[config.mk]
export PLATFORM = asap7
export DESIGN_NAME = adpll_lock_detector
export DESIGN_NICKNAME = d
export VERILOG_FILES = /design/src/rtl/adpll_lock_detector.sv
export SDC_FILE = /design/constraint.sdc
export NUM_CORES = 1
export LEC_CHECK = 0
export BUFFER_PORTS_ARGS = -buffer_cell BUFx2_ASAP7_75t_R
export CAP_MARGIN = 25
export CORE_UTILIZATION = 58
export CORNER = BC
export CTS_CLUSTER_DIAMETER = 5
export CTS_CLUSTER_SIZE = 14
export DETAILED_ROUTE_END_ITERATION = 7
export HOLD_SLACK_MARGIN = 2.0
export PLACE_DENSITY = 0.92
export SYNTH_ARGS = -nofsm -noshare
export SYNTH_HDL_FRONTEND = slang
export SYNTH_SLANG_ARGS = --single-unit
[constraint.sdc]
# times in ps, capacitances in fF
create_clock -name fpga_clk_i -period 500 [get_ports fpga_clk_i]
set_input_delay 100 -clock fpga_clk_i [delete_from_list [all_inputs] [get_ports fpga_clk_i]]
set_output_delay 100 -clock fpga_clk_i [all_outputs]
set_load 0.5 [all_outputs]
[src/rtl/adpll_lock_detector.sv]
// rtl/adpll_lock_detector.sv - ADPLL lock qualification: phase-error / DCO-code hysteresis FSM
module adpll_lock_detector #(
    parameter int PDET_WIDTH   = 8,
    parameter int DCO_CC_WIDTH = 9,
    parameter int ERR_TOL      = 2,
    parameter int CC_TOL       = 4,
    parameter int LOCK_COUNT   = 16,
    parameter int UNLOCK_COUNT = 4,
    parameter int CNT_WIDTH    = 8
) (
    input  logic                           fpga_clk_i,
    input  logic                           reset_i,
    input  logic                           enable_i,
    input  logic                           gen_div8_i,
    input  logic signed [PDET_WIDTH-1:0]   error_i,
    input  logic signed [DCO_CC_WIDTH-1:0] dco_cc_i,
    output logic                           locked_o,
    output logic [1:0]                     lock_state_o,
    output logic                           lost_lock_o,
    output logic                           rail_o,
    output logic signed [DCO_CC_WIDTH-1:0] cc_ref_o
);

    localparam int DW = DCO_CC_WIDTH + 1;
    localparam logic [PDET_WIDTH-1:0]   ERR_MAX = {1'b0, {(PDET_WIDTH-1){1'b1}}};
    localparam logic [PDET_WIDTH-1:0]   ERR_MIN = {1'b1, {(PDET_WIDTH-1){1'b0}}};
    localparam logic [DCO_CC_WIDTH-1:0] CC_MAX  = {1'b0, {(DCO_CC_WIDTH-1){1'b1}}};
    localparam logic [DCO_CC_WIDTH-1:0] CC_MIN  = {1'b1, {(DCO_CC_WIDTH-1){1'b0}}};
    localparam logic [CNT_WIDTH-1:0]    LOCK_LAST   = CNT_WIDTH'(LOCK_COUNT - 1);
    localparam logic [CNT_WIDTH-1:0]    UNLOCK_LAST = CNT_WIDTH'(UNLOCK_COUNT - 1);

    typedef enum logic [1:0] {
        UNLOCKED = 2'b00,
        ACQUIRE  = 2'b01,
        LOCKED   = 2'b10
    } state_t;

    logic                    sync1_q, sync1_d, sync2_q, sync2_d;
    logic                    edge_q, edge_d, strobe_q, strobe_d;
    state_t                  state_q, state_d;
    logic [CNT_WIDTH-1:0]    cnt_q, cnt_d;
    logic                    lost_q, lost_d, rail_q, rail_d;
    logic [DCO_CC_WIDTH-1:0] cc_ref_q, cc_ref_d;

    logic [PDET_WIDTH-1:0]   abs_err;
    logic [DW-1:0]           delta, abs_delta;
    logic                    rail, err_ok, cc_ok, good;

    always_comb begin
        if (error_i == ERR_MIN)
            abs_err = ERR_MAX;
        else if (error_i[PDET_WIDTH-1])
            abs_err = -error_i;
        else
            abs_err = error_i;
        // One extra bit keeps the difference of two full-range codes exact
        delta     = {dco_cc_i[DCO_CC_WIDTH-1], dco_cc_i} - {cc_ref_q[DCO_CC_WIDTH-1], cc_ref_q};
        abs_delta = delta[DW-1] ? -delta : delta;
        rail      = (dco_cc_i == CC_MAX) || (dco_cc_i == CC_MIN);
        err_ok    = abs_err <= PDET_WIDTH'(ERR_TOL);
        cc_ok     = abs_delta <= DW'(CC_TOL);
        good      = err_ok && cc_ok && !rail;
    end

    always_comb begin
        sync1_d  = gen_div8_i;
        sync2_d  = sync1_q;
        edge_d   = sync2_q;
        strobe_d = sync2_q & ~edge_q;
        state_d  = state_q;
        cnt_d    = cnt_q;
        lost_d   = 1'b0;
        rail_d   = rail_q;
        cc_ref_d = cc_ref_q;
        if (!enable_i) begin
            state_d = UNLOCKED;
            cnt_d   = '0;
        end else if (strobe_q) begin
            rail_d = rail;
            case (state_q)
                UNLOCKED: begin
                    cc_ref_d = dco_cc_i;
                    if (err_ok && !rail) begin
                        state_d = ACQUIRE;
                        cnt_d   = CNT_WIDTH'(1);
                    end else begin
                        cnt_d   = '0;
                    end
                end
                ACQUIRE: begin
                    if (!good) begin
                        state_d = UNLOCKED;
                        cnt_d   = '0;
                    end else if (cnt_q == LOCK_LAST) begin
                        state_d = LOCKED;
                        cnt_d   = '0;
                    end else begin
                        cnt_d   = cnt_q + 1'b1;
                    end
                end
                LOCKED: begin
                    // A railed DCO cannot be tracking, so skip the hysteresis
                    if (rail || (!good && cnt_q == UNLOCK_LAST)) begin
                        state_d = UNLOCKED;
                        cnt_d   = '0;
                        lost_d  = 1'b1;
                    end else if (good) begin
                        cnt_d   = '0;
                    end else begin
                        cnt_d   = cnt_q + 1'b1;
                    end
                end
                default: begin
                    state_d = UNLOCKED;
                    cnt_d   = '0;
                end
            endcase
        end
    end

    always_ff @(posedge fpga_clk_i or negedge reset_i) begin
        if (!reset_i) begin
            sync1_q  <= 1'b0;
            sync2_q  <= 1'b0;
            edge_q   <= 1'b0;
            strobe_q <= 1'b0;
            state_q  <= UNLOCKED;
            cnt_q    <= '0;
            lost_q   <= 1'b0;
            rail_q   <= 1'b0;
            cc_ref_q <= '0;
        end else begin
            sync1_q  <= sync1_d;
            sync2_q  <= sync2_d;
            edge_q   <= edge_d;
            strobe_q <= strobe_d;
            state_q  <= state_d;
            cnt_q    <= cnt_d;
            lost_q   <= lost_d;
            rail_q   <= rail_d;
            cc_ref_q <= cc_ref_d;
        end
    end

    assign locked_o     = (state_q == LOCKED);
    assign lock_state_o = state_q;
    assign lost_lock_o  = lost_q;
    assign rail_o       = rail_q;
    assign cc_ref_o     = cc_ref_q;

endmodule
==> results of run 1 <==
## cell families after synthesis
group,after synthesis
AOI/OAI and AO/OA,57
adders and majority gates,2
xor gates and xnor gates,20
other,1
and+or+nand+nor,78
DFF,25
buffers and inverters,38
## metal layers
metal,global-route usage,routed length [µm],part of all wire,vias to the layer above
M1,-,-,-,842
M2,0.178,184,0.36,1186
M3,0.175,260,0.50,126
M4,0.0253,57,0.11,15
M5,0.0265,16,0.031,0
M6,0,0,0,0
M7,0,0,0,-
## metrics by stage
stage                     hold slack, ps  instances
after CTS                           32.1        325
after detailed placement            31.7        321
final                               31.6        325
after global routing                32.1        325
after global placement              31.2        321
after floorplan                     30.8        245
## layout make-up
class	instances	area share
clock buffer	3	0.00653
multi-input combinational	157	0.518
clock inverter	1	0.00261
tap	50	0.0436
timing repair buffer	34	0.0740
tie	25	0.0327
inverter	30	0.0392
sequential	25	0.283
## report_power, final
part           internal (mW)  switching [mW]  leakage [nW]
logic                 0.0563          0.0462          15.0
clock network        0.00972          0.0254         0.196
registers             0.0589          0.0110          2.71
total                  0.125          0.0826          17.9
## layout by cell type (no fill, tap or decap), drive strengths merged, types with 7 or more instances in the layout
master,count
OR3,13
DFFASRHQN,25
BUF,37
AND3,7
AO21,18
NOR2,15
OR2,9
INV,31
XNOR2,8
XOR2,12
OA211,9
AND2,14
TIEHI,25
## registers in the layout (all words and copies together) (netlist names)
name and count:
cc_ref_o 9, cnt_q 8, lock_state_o 2, edge_d 1, edge_q 1, lost_lock_o 1, rail_o 1, strobe_q 1
sync1_q 1
## worst max-delay path by stage
stage	end	slack (ps)	from
5_1_grt	lock_state_o[1]	68	dco_cc_i[1]
3_5_place_dp	cnt_q[0]	39	dco_cc_i[1]
3_3_place_gp	cnt_q[0]	45	dco_cc_i[1]
4_1_cts	cnt_q[0]	81	dco_cc_i[1]
6_report	cnt_q[0]	78	dco_cc_i[1]
2_1_floorplan	lock_state_o[1]	70	dco_cc_i[2]
==> results.tsv, run 1 <==
metric	value	unit
outcome	completed	
crit_buf_inv	2	
ys_types	38	
reg2reg_depth	15	
die_y	9.07	µm
grt_overflow_total	0	
path_cells	BUFx2 > OA211x2 > OR3x2 > OA21x2 > OA31x2 > AO21x1 > OAI21x1 > FAx1 > INVx1 > NOR2x1 > AO21x1 > NAND2x1 > AO221x1 > NOR2x1 > OA211x2 > AO221x2	
n_fill_cell	259	
cts_setup_buffers	0	
p_per_area	6200	nW/µm²
critPathRequiredTime	535	ps
cts-resized-gates	0	
synthTopCellsByArea	DFFASRHQNx1, XOR2x2, AO21x1, INVx1, NOR2x1	
root_buffer	BUFx2	
setup_tns	0	ps
syn2layout_area_growth	15.3	%
critical_path_class	in2reg	
fin_crit	422	ps
avgSynthCellArea	0.131	µm²
finalSetupViolCount	0	
grt_pass1_wl	871	µm
timing.final.max_slew_violations	0	
multi_input_area	17.4	µm²
grt_pass1_vias	2042	
hold_end	edge_d	
synth-compound-area-share	0.228	
drc_errors	0	
vias	2169	
clock_latency	38	ps
fin_util	0.706	
arrival	457	ps
yosysWarningCount	1	
die_w	9.07	µm
yosys.area_share.xor_xnor	0.113	
synthAdderAreaFrac	0.0116	
r2r_start	cc_ref_o[1]	
placed_area	33.2	µm²
ctsHoldBuffers	0	
post_synth_and_or_nand_nor_area_fraction	0.246	
htreeDepth	1	
clock_sinks	25	
fmax	2370	MHz
grt_usage	0.0834	
wl_per_cell	1.59	µm
postRouteAntennaNets	0	
crit_cells	16	
viasPerCell	6.67	
core-area	47.4	µm²
yosysSeqAreaShare	0.326	
io_pins	35	
fin_crit_sh	0.844	
async_reset_ff_frac	1.00	
synth_comb_area_leader	simple AND/OR/NAND/NOR gates	
synth_top_area_share	0.326	
initial_core_util	0.613	
path_clk_slew	34	ps
worst_pin_slew	129	ps
register_area	9.48	µm²
synth_cells	221	
synth_ff_type	DFFASRHQNx1	
synth_seq_cells	25	
fp-row-count	25	
cap_viol_max_count	0	
crit_family	compound AO/OA/AOI/OAI gates	
slowest_delay	40	ps
rsz0062_at_grt	false	
grt_max_degree	26	
hold_path_class	reg2reg	
peakVddDrop	0.00184	V
port_buffers	34	
skew	3.74	ps
cp-end-kind	flop	
initialDrtViolationCount	43	
place.gp.congestion	0.546	
cp_max_fo	10	
yosysMostFrequentCell	INVx1	
min-delay-start	sync1_q	
setup_slack	77.9	ps
syn_area	29.0	µm²
place.detailed.hpwl	413	µm
critPathLaunchType	input port	
r2r_slack	81	ps
dp_slack	38.8	ps
fin_area	33.5	µm²
total_power	207	µW
dieArea	82.3	µm²
drt-total-wl	518	µm
drive_gt1_frac	0.367	
r2r_end	cnt_q[0]	
crit_slowest_cell	AO221x1	
nets	298	
p_leak	17.9	nW
cts_max_path_buffers	2	
cts_tree	built	
n_antenna_cell	0	
cts_buffers	3	
hold_viol	0	
slew_headroom	0.597	
yosys-top-cells-count	INVx1, DFFASRHQNx1, AO21x1, NOR2x1, AND2x2	
hold_depth	1	
first_pass_iters	3	
synth_top_cell_by_area	DFFASRHQNx1	
Note: power is estimated with default switching activity, not from simulation.
==> run 2, diff against run 1 <==
==> constraint.sdc (replaced) <==
# times in ps, capacitances in fF
create_clock -name fpga_clk_i -period 400 [get_ports fpga_clk_i]
set_input_delay 80 -clock fpga_clk_i [delete_from_list [all_inputs] [get_ports fpga_clk_i]]
set_output_delay 80 -clock fpga_clk_i [all_outputs]
set_load 0.5 [all_outputs]
==> run 2 against run 1 <==
  * Sequential power grew 18%
  * First-iteration DRC count decreased by 4.7%
  * Worst hold slack improved by 0.66 ps
  * Flip-flop and latch count is the same
  * Count of clock-buffer cells in the layout is the same
  * Total power is 31% higher
  * Critical path type is now reg2reg
==> results.tsv, run 2 (synthesis results as in run 1) <==
metric	value	unit
core-area	47.4	µm²
rsz0062_at_grt	false	
p_int	166	µW
hold_viol	0	
n_fill_cell	239	
hold_path_class	reg2reg	
initial_core_util	0.613	
total_power	271	µW
slew_headroom	0.607	
die_y	9.07	µm
cp_max_fo	6	
drt-total-wl	528	µm
die_w	9.07	µm
cts-resized-gates	0	
fin_crit_sh	0.951	
hold_ws	32.3	ps
clock_latency	38	ps
cts_tree	built	
n_antenna_cell	0	
p_per_area	7720	nW/µm²
arrival	406	ps
viasPerCell	6.38	
place.gp.congestion	0.548	
cts_setup_buffers	0	
initialDrtViolationCount	41	
r2r_start	cc_ref_o[4]	
seq_power_share	0.305	
fin_util	0.742	
most-common-layout-cells	BUFx2, INVx1, DFFASRHQNx1, TIEHIx1, BUFx3	
p_comb_frac	0.535	
grt_pass1_wl	874	µm
grt_pass1_vias	2053	
cts_max_path_buffers	2	
first_pass_iters	4	
r2r_end	lock_state_o[1]	
ctsHoldBuffers	0	
place.detailed.hpwl	437	µm
path_clk_slew	33	ps
skew	3.86	ps
clock_sinks	25	
reg2reg_depth	14	
wl_per_cell	1.53	µm
postRouteAntennaNets	0	
power_switching_share	0.389	
critPathLaunchType	flop	
root_buffer	BUFx2	
vias	2195	
fmax	2630	MHz
outcome	completed	
drc_errors	0	
syn2layout_area_growth	21.0	%
min-delay-start	sync1_q	
grt_usage	0.0829	
p_leak	19.4	nW
nets	317	
grt_overflow_total	0	
peakVddDrop	0.00223	V
htreeDepth	1	
timing.final.max_slew_violations	0	
switchingPower	106	µW
hold_end	edge_d	
finalSetupViolCount	0	
clkPwrFrac	0.160	
cp-end-kind	flop	
dieArea	82.3	µm²
critical_path_class	reg2reg	
fin_crit	381	ps
drive_gt1_frac	0.408	
port_buffers	34	
hold_depth	1	
io_pins	35	
layout_commonest_cell	BUFx2	
critPathRequiredTime	425	ps
largest_register_ffs	9	
cts_buffers	3	
r2r_slack	19	ps
setup_tns	0	ps
fp-row-count	25	
cap_viol_max_count	0	
grt_max_degree	26	
worst_pin_slew	126	ps
## run 2: cell types whose count changed in the layout (fill, tap and decap cells not counted), sizes merged
cell | before | now
BUF | 37 | 56
## run 2: per-stage QoR
stage	setup slack [ps]	std cells	instance area, µm²
global route	8.47	344	35.1
detailed placement	-10.7	340	34.8
floorplan	-1.82	245	30.2
global placement	-5.39	340	34.8
CTS	20.6	344	35.1
finish	19.5	344	35.1
## run 2: critical path: stages (launching register included)
cell	delay, ps
DFFASRHQNx1	59
XOR2x2	31
AND3x1	17
OA21x2	18
OA31x2	25
AO21x1	16
OAI21x1	12
FAx1	29
INVx1	21
AND3x1	16
OR3x1	19
AO221x1	38
BUFx3	21
OR5x1	34
AOI21x1	10
## run 2: worst max path at each step
stage	from	endpoint	slack, ps	cells after the start
finish	cc_ref_o[4]	lock_state_o[1]	19	14
global route	cc_ref_o[4]	lock_state_o[1]	8	14
CTS	cc_ref_o[4]	lock_state_o[1]	21	14
detailed placement	dco_cc_i[5]	lock_state_o[1]	-11	15
global placement	dco_cc_i[5]	lock_state_o[1]	-5	15
floorplan	dco_cc_i[2]	lock_state_o[1]	-2	17
## run 2: layer usage
| layer | global-route usage | vias to the layer above | wire length (µm) |
|---|---|---|---|
| M2 | 0.183 | 1167 | 191 |
| M6 | 0 | 0 | 0 |
| M1 | - | 878 | - |
| M7 | 0 | - | 0 |
| M3 | 0.176 | 140 | 266 |
| M5 | 0.0189 | 0 | 10 |
| M4 | 0.0217 | 10 | 59 |
## run 2: layout make-up
type | count | area [µm²] | area share
well taps | 50 | 1.46 | 0.0415
clock inverters | 1 | 0.0875 | 0.00249
multi-input cells | 157 | 17.4 | 0.494
clock buffers | 3 | 0.219 | 0.00622
repair buffers | 53 | 4.14 | 0.118
inverters | 30 | 1.31 | 0.0373
tie cells | 25 | 1.09 | 0.0311
flip-flops and latches | 25 | 9.48 | 0.270
## run 2: power by group through the flow
stage | registers, mW | logic [mW] | clock network, mW
6_report | 0.0826 | 0.145 | 0.0434
5_1_grt | 0.0835 | 0.151 | 0.0457
4_1_cts | 0.0828 | 0.145 | 0.0440
3_5_place_dp | 0.0849 | 0.145 | 0
3_3_place_gp | 0.0846 | 0.143 | 0
2_1_floorplan | 0.0843 | 0.113 | 0
==> run 3, diff against run 2 <==
--- a/config.mk
+++ b/config.mk
@@ -7,13 +7,13 @@
 export LEC_CHECK = 0
 export BUFFER_PORTS_ARGS = -buffer_cell BUFx2_ASAP7_75t_R
 export CAP_MARGIN = 25
-export CORE_UTILIZATION = 58
+export CORE_UTILIZATION = 60
 export CORNER = BC
 export CTS_CLUSTER_DIAMETER = 5
 export CTS_CLUSTER_SIZE = 14
 export DETAILED_ROUTE_END_ITERATION = 7
 export HOLD_SLACK_MARGIN = 2.0
-export PLACE_DENSITY = 0.92
+export PLACE_DENSITY = 0.95
 export SYNTH_ARGS = -nofsm -noshare
 export SYNTH_HDL_FRONTEND = slang
 export SYNTH_SLANG_ARGS = --single-unit
==> constraint.sdc (replaced) <==
# times in ps, capacitances in fF
create_clock -name fpga_clk_i -period 470 [get_ports fpga_clk_i]
set_input_delay 94 -clock fpga_clk_i [delete_from_list [all_inputs] [get_ports fpga_clk_i]]
set_output_delay 94 -clock fpga_clk_i [all_outputs]
set_load 0.5 [all_outputs]
==> run 3 against run 2 <==
  * Core utilization down 2.2 points
  * Die area shrank 2.6%
  * Fmax shrank 9.7%
  * Critical path type unchanged
  * Critical endpoint is now cnt_q[4]
  * Largest power group unchanged
  * Highest routed layer unchanged
==> results.tsv, run 3 (synthesis results as in run 1) <==
metric	value	unit
outcome	completed	
cts_buffers	3	
core-area	46.7	µm²
cts_setup_buffers	0	
arrival	447	ps
drt-total-wl	512	µm
fin_cells	326	
critPathRequiredTime	496	ps
seq_power_share	0.337	
p_leak	17.9	nW
reg2reg_depth	15	
drc_errors	0	
p_per_area	6560	nW/µm²
largest_register_ffs	9	
grt_pass1_wl	866	µm
wl_m4	57	µm
slew_headroom	0.599	
cts_max_path_buffers	2	
worst_pin_slew	128	ps
placed_area	33.3	µm²
r2r_slack	49	ps
htreeDepth	1	
postRouteAntennaNets	0	
cp-end-kind	flop	
fin_area	33.6	µm²
clock_sinks	25	
die_y	8.96	µm
p_int	133	µW
timing.final.max_slew_violations	0	
ctsHoldBuffers	0	
peakVddDrop	0.00180	V
m2_length	180	µm
place.gp.congestion	0.537	
clock_latency	38	ps
critical_path_class	reg2reg	
place.detailed.hpwl	406	µm
dieArea	80.2	µm²
nets	299	
dp_slack	19.1	ps
layout_commonest_cell	BUFx2	
fin_crit_sh	0.896	
hold_path_class	reg2reg	
fmax	2370	MHz
syn2layout_area_growth	15.6	%
path_clk_slew	34	ps
r2r_start	cc_ref_o[1]	
setup_tns	0	ps
vias	2208	
routed-wl-m3	263	µm
r2r_end	cnt_q[4]	
rsz0062_at_grt	false	
cp_max_fo	9	
hold_end	edge_d	
skew	3.57	ps
cap_viol_max_count	0	
wl_per_cell	1.57	µm
setup_slack	48.8	ps
initial_core_util	0.622	
clkPwrFrac	0.168	
viasPerCell	6.77	
cts_tree	built	
p_comb_frac	0.495	
n_fill_cell	233	
grt_pass1_vias	2009	
hold_depth	1	
finalSetupViolCount	0	
hold_ws	32.3	ps
drive_gt1_frac	0.370	
fin_crit	421	ps
die_w	8.96	µm
cts-resized-gates	0	
power_switching_share	0.396	
n_antenna_cell	0	
grt_overflow_total	0	
initialDrtViolationCount	32	
min-delay-start	sync1_q	
grt_max_degree	26	
port_buffers	34	
dp_cells	322	
first_pass_iters	2	
hold_viol	0	
most-common-layout-cells	BUFx2, INVx1, DFFASRHQNx1, TIEHIx1, AO21x1	
fp-row-count	25	
root_buffer	BUFx2	
critPathLaunchType	flop	
switchingPower	87.2	µW
io_pins	35	
grt_usage	0.0831	
## run 3: cell types whose count changed in the layout (fill, tap and decap cells not counted)
| cell | previous run | this run |
|---|---|---|
| BUFx3 | 19 | 1 |
## run 3: critical path, stage by stage, from the launching register on
cell and delay [ps]:
DFFASRHQNx1 70, OA211x2 43, OR3x2 31, OA21x2 21
OA31x2 22, AO21x1 20, OAI21x1 9, FAx1 29
INVx1 23, NOR2x1 12, AO21x1 18, NAND2x1 7
AO221x1 40, AND2x4 21, OR2x2 19, OA211x2 20
## run 3: metrics by stage
step	power, mW	utilization
CTS	0.221	0.719
global route	0.228	0.719
floorplan	0.167	-
global placement	0.183	0.713
detailed placement	0.185	0.713
finish	0.220	0.719
## run 3: worst max path at each step
stage | startpoint | to | slack, ps | cells after the start
3_3_place_gp | dco_cc_i[2] | cnt_q[0] | 26 | 16
5_1_grt | cc_ref_o[1] | cnt_q[4] | 37 | 15
3_5_place_dp | dco_cc_i[2] | cnt_q[0] | 19 | 16
2_1_floorplan | dco_cc_i[2] | lock_state_o[1] | 46 | 17
6_report | cc_ref_o[1] | cnt_q[4] | 49 | 15
4_1_cts | cc_ref_o[1] | cnt_q[0] | 50 | 15
## run 3: power groups by stage
stage	clock network [mW]	logic, mW	registers [mW]
after CTS	0.0376	0.109	0.0742
after floorplan	0	0.0955	0.0717
after global routing	0.0395	0.114	0.0749
after global placement	0	0.108	0.0758
final	0.0370	0.109	0.0742
after detailed placement	0	0.109	0.0759
## run 3: final cells by class
cell class	instances	area, µm²	area share
clock buffer	3	0.219	0.00652
multi-input combinational	157	17.4	0.517
tap	50	1.46	0.0434
sequential	25	9.48	0.282
timing repair buffer	35	2.57	0.0765
tie	25	1.09	0.0326
clock inverter	1	0.0875	0.00261
inverter	30	1.31	0.0391
## run 3: metal layers
metal	up-vias	global-route usage	share of wire
M7	-	0	0
M6	0	0	0
M5	0	0.0187	0.020
M4	12	0.0257	0.11
M3	141	0.174	0.51
M2	1213	0.184	0.35
M1	842	-	-
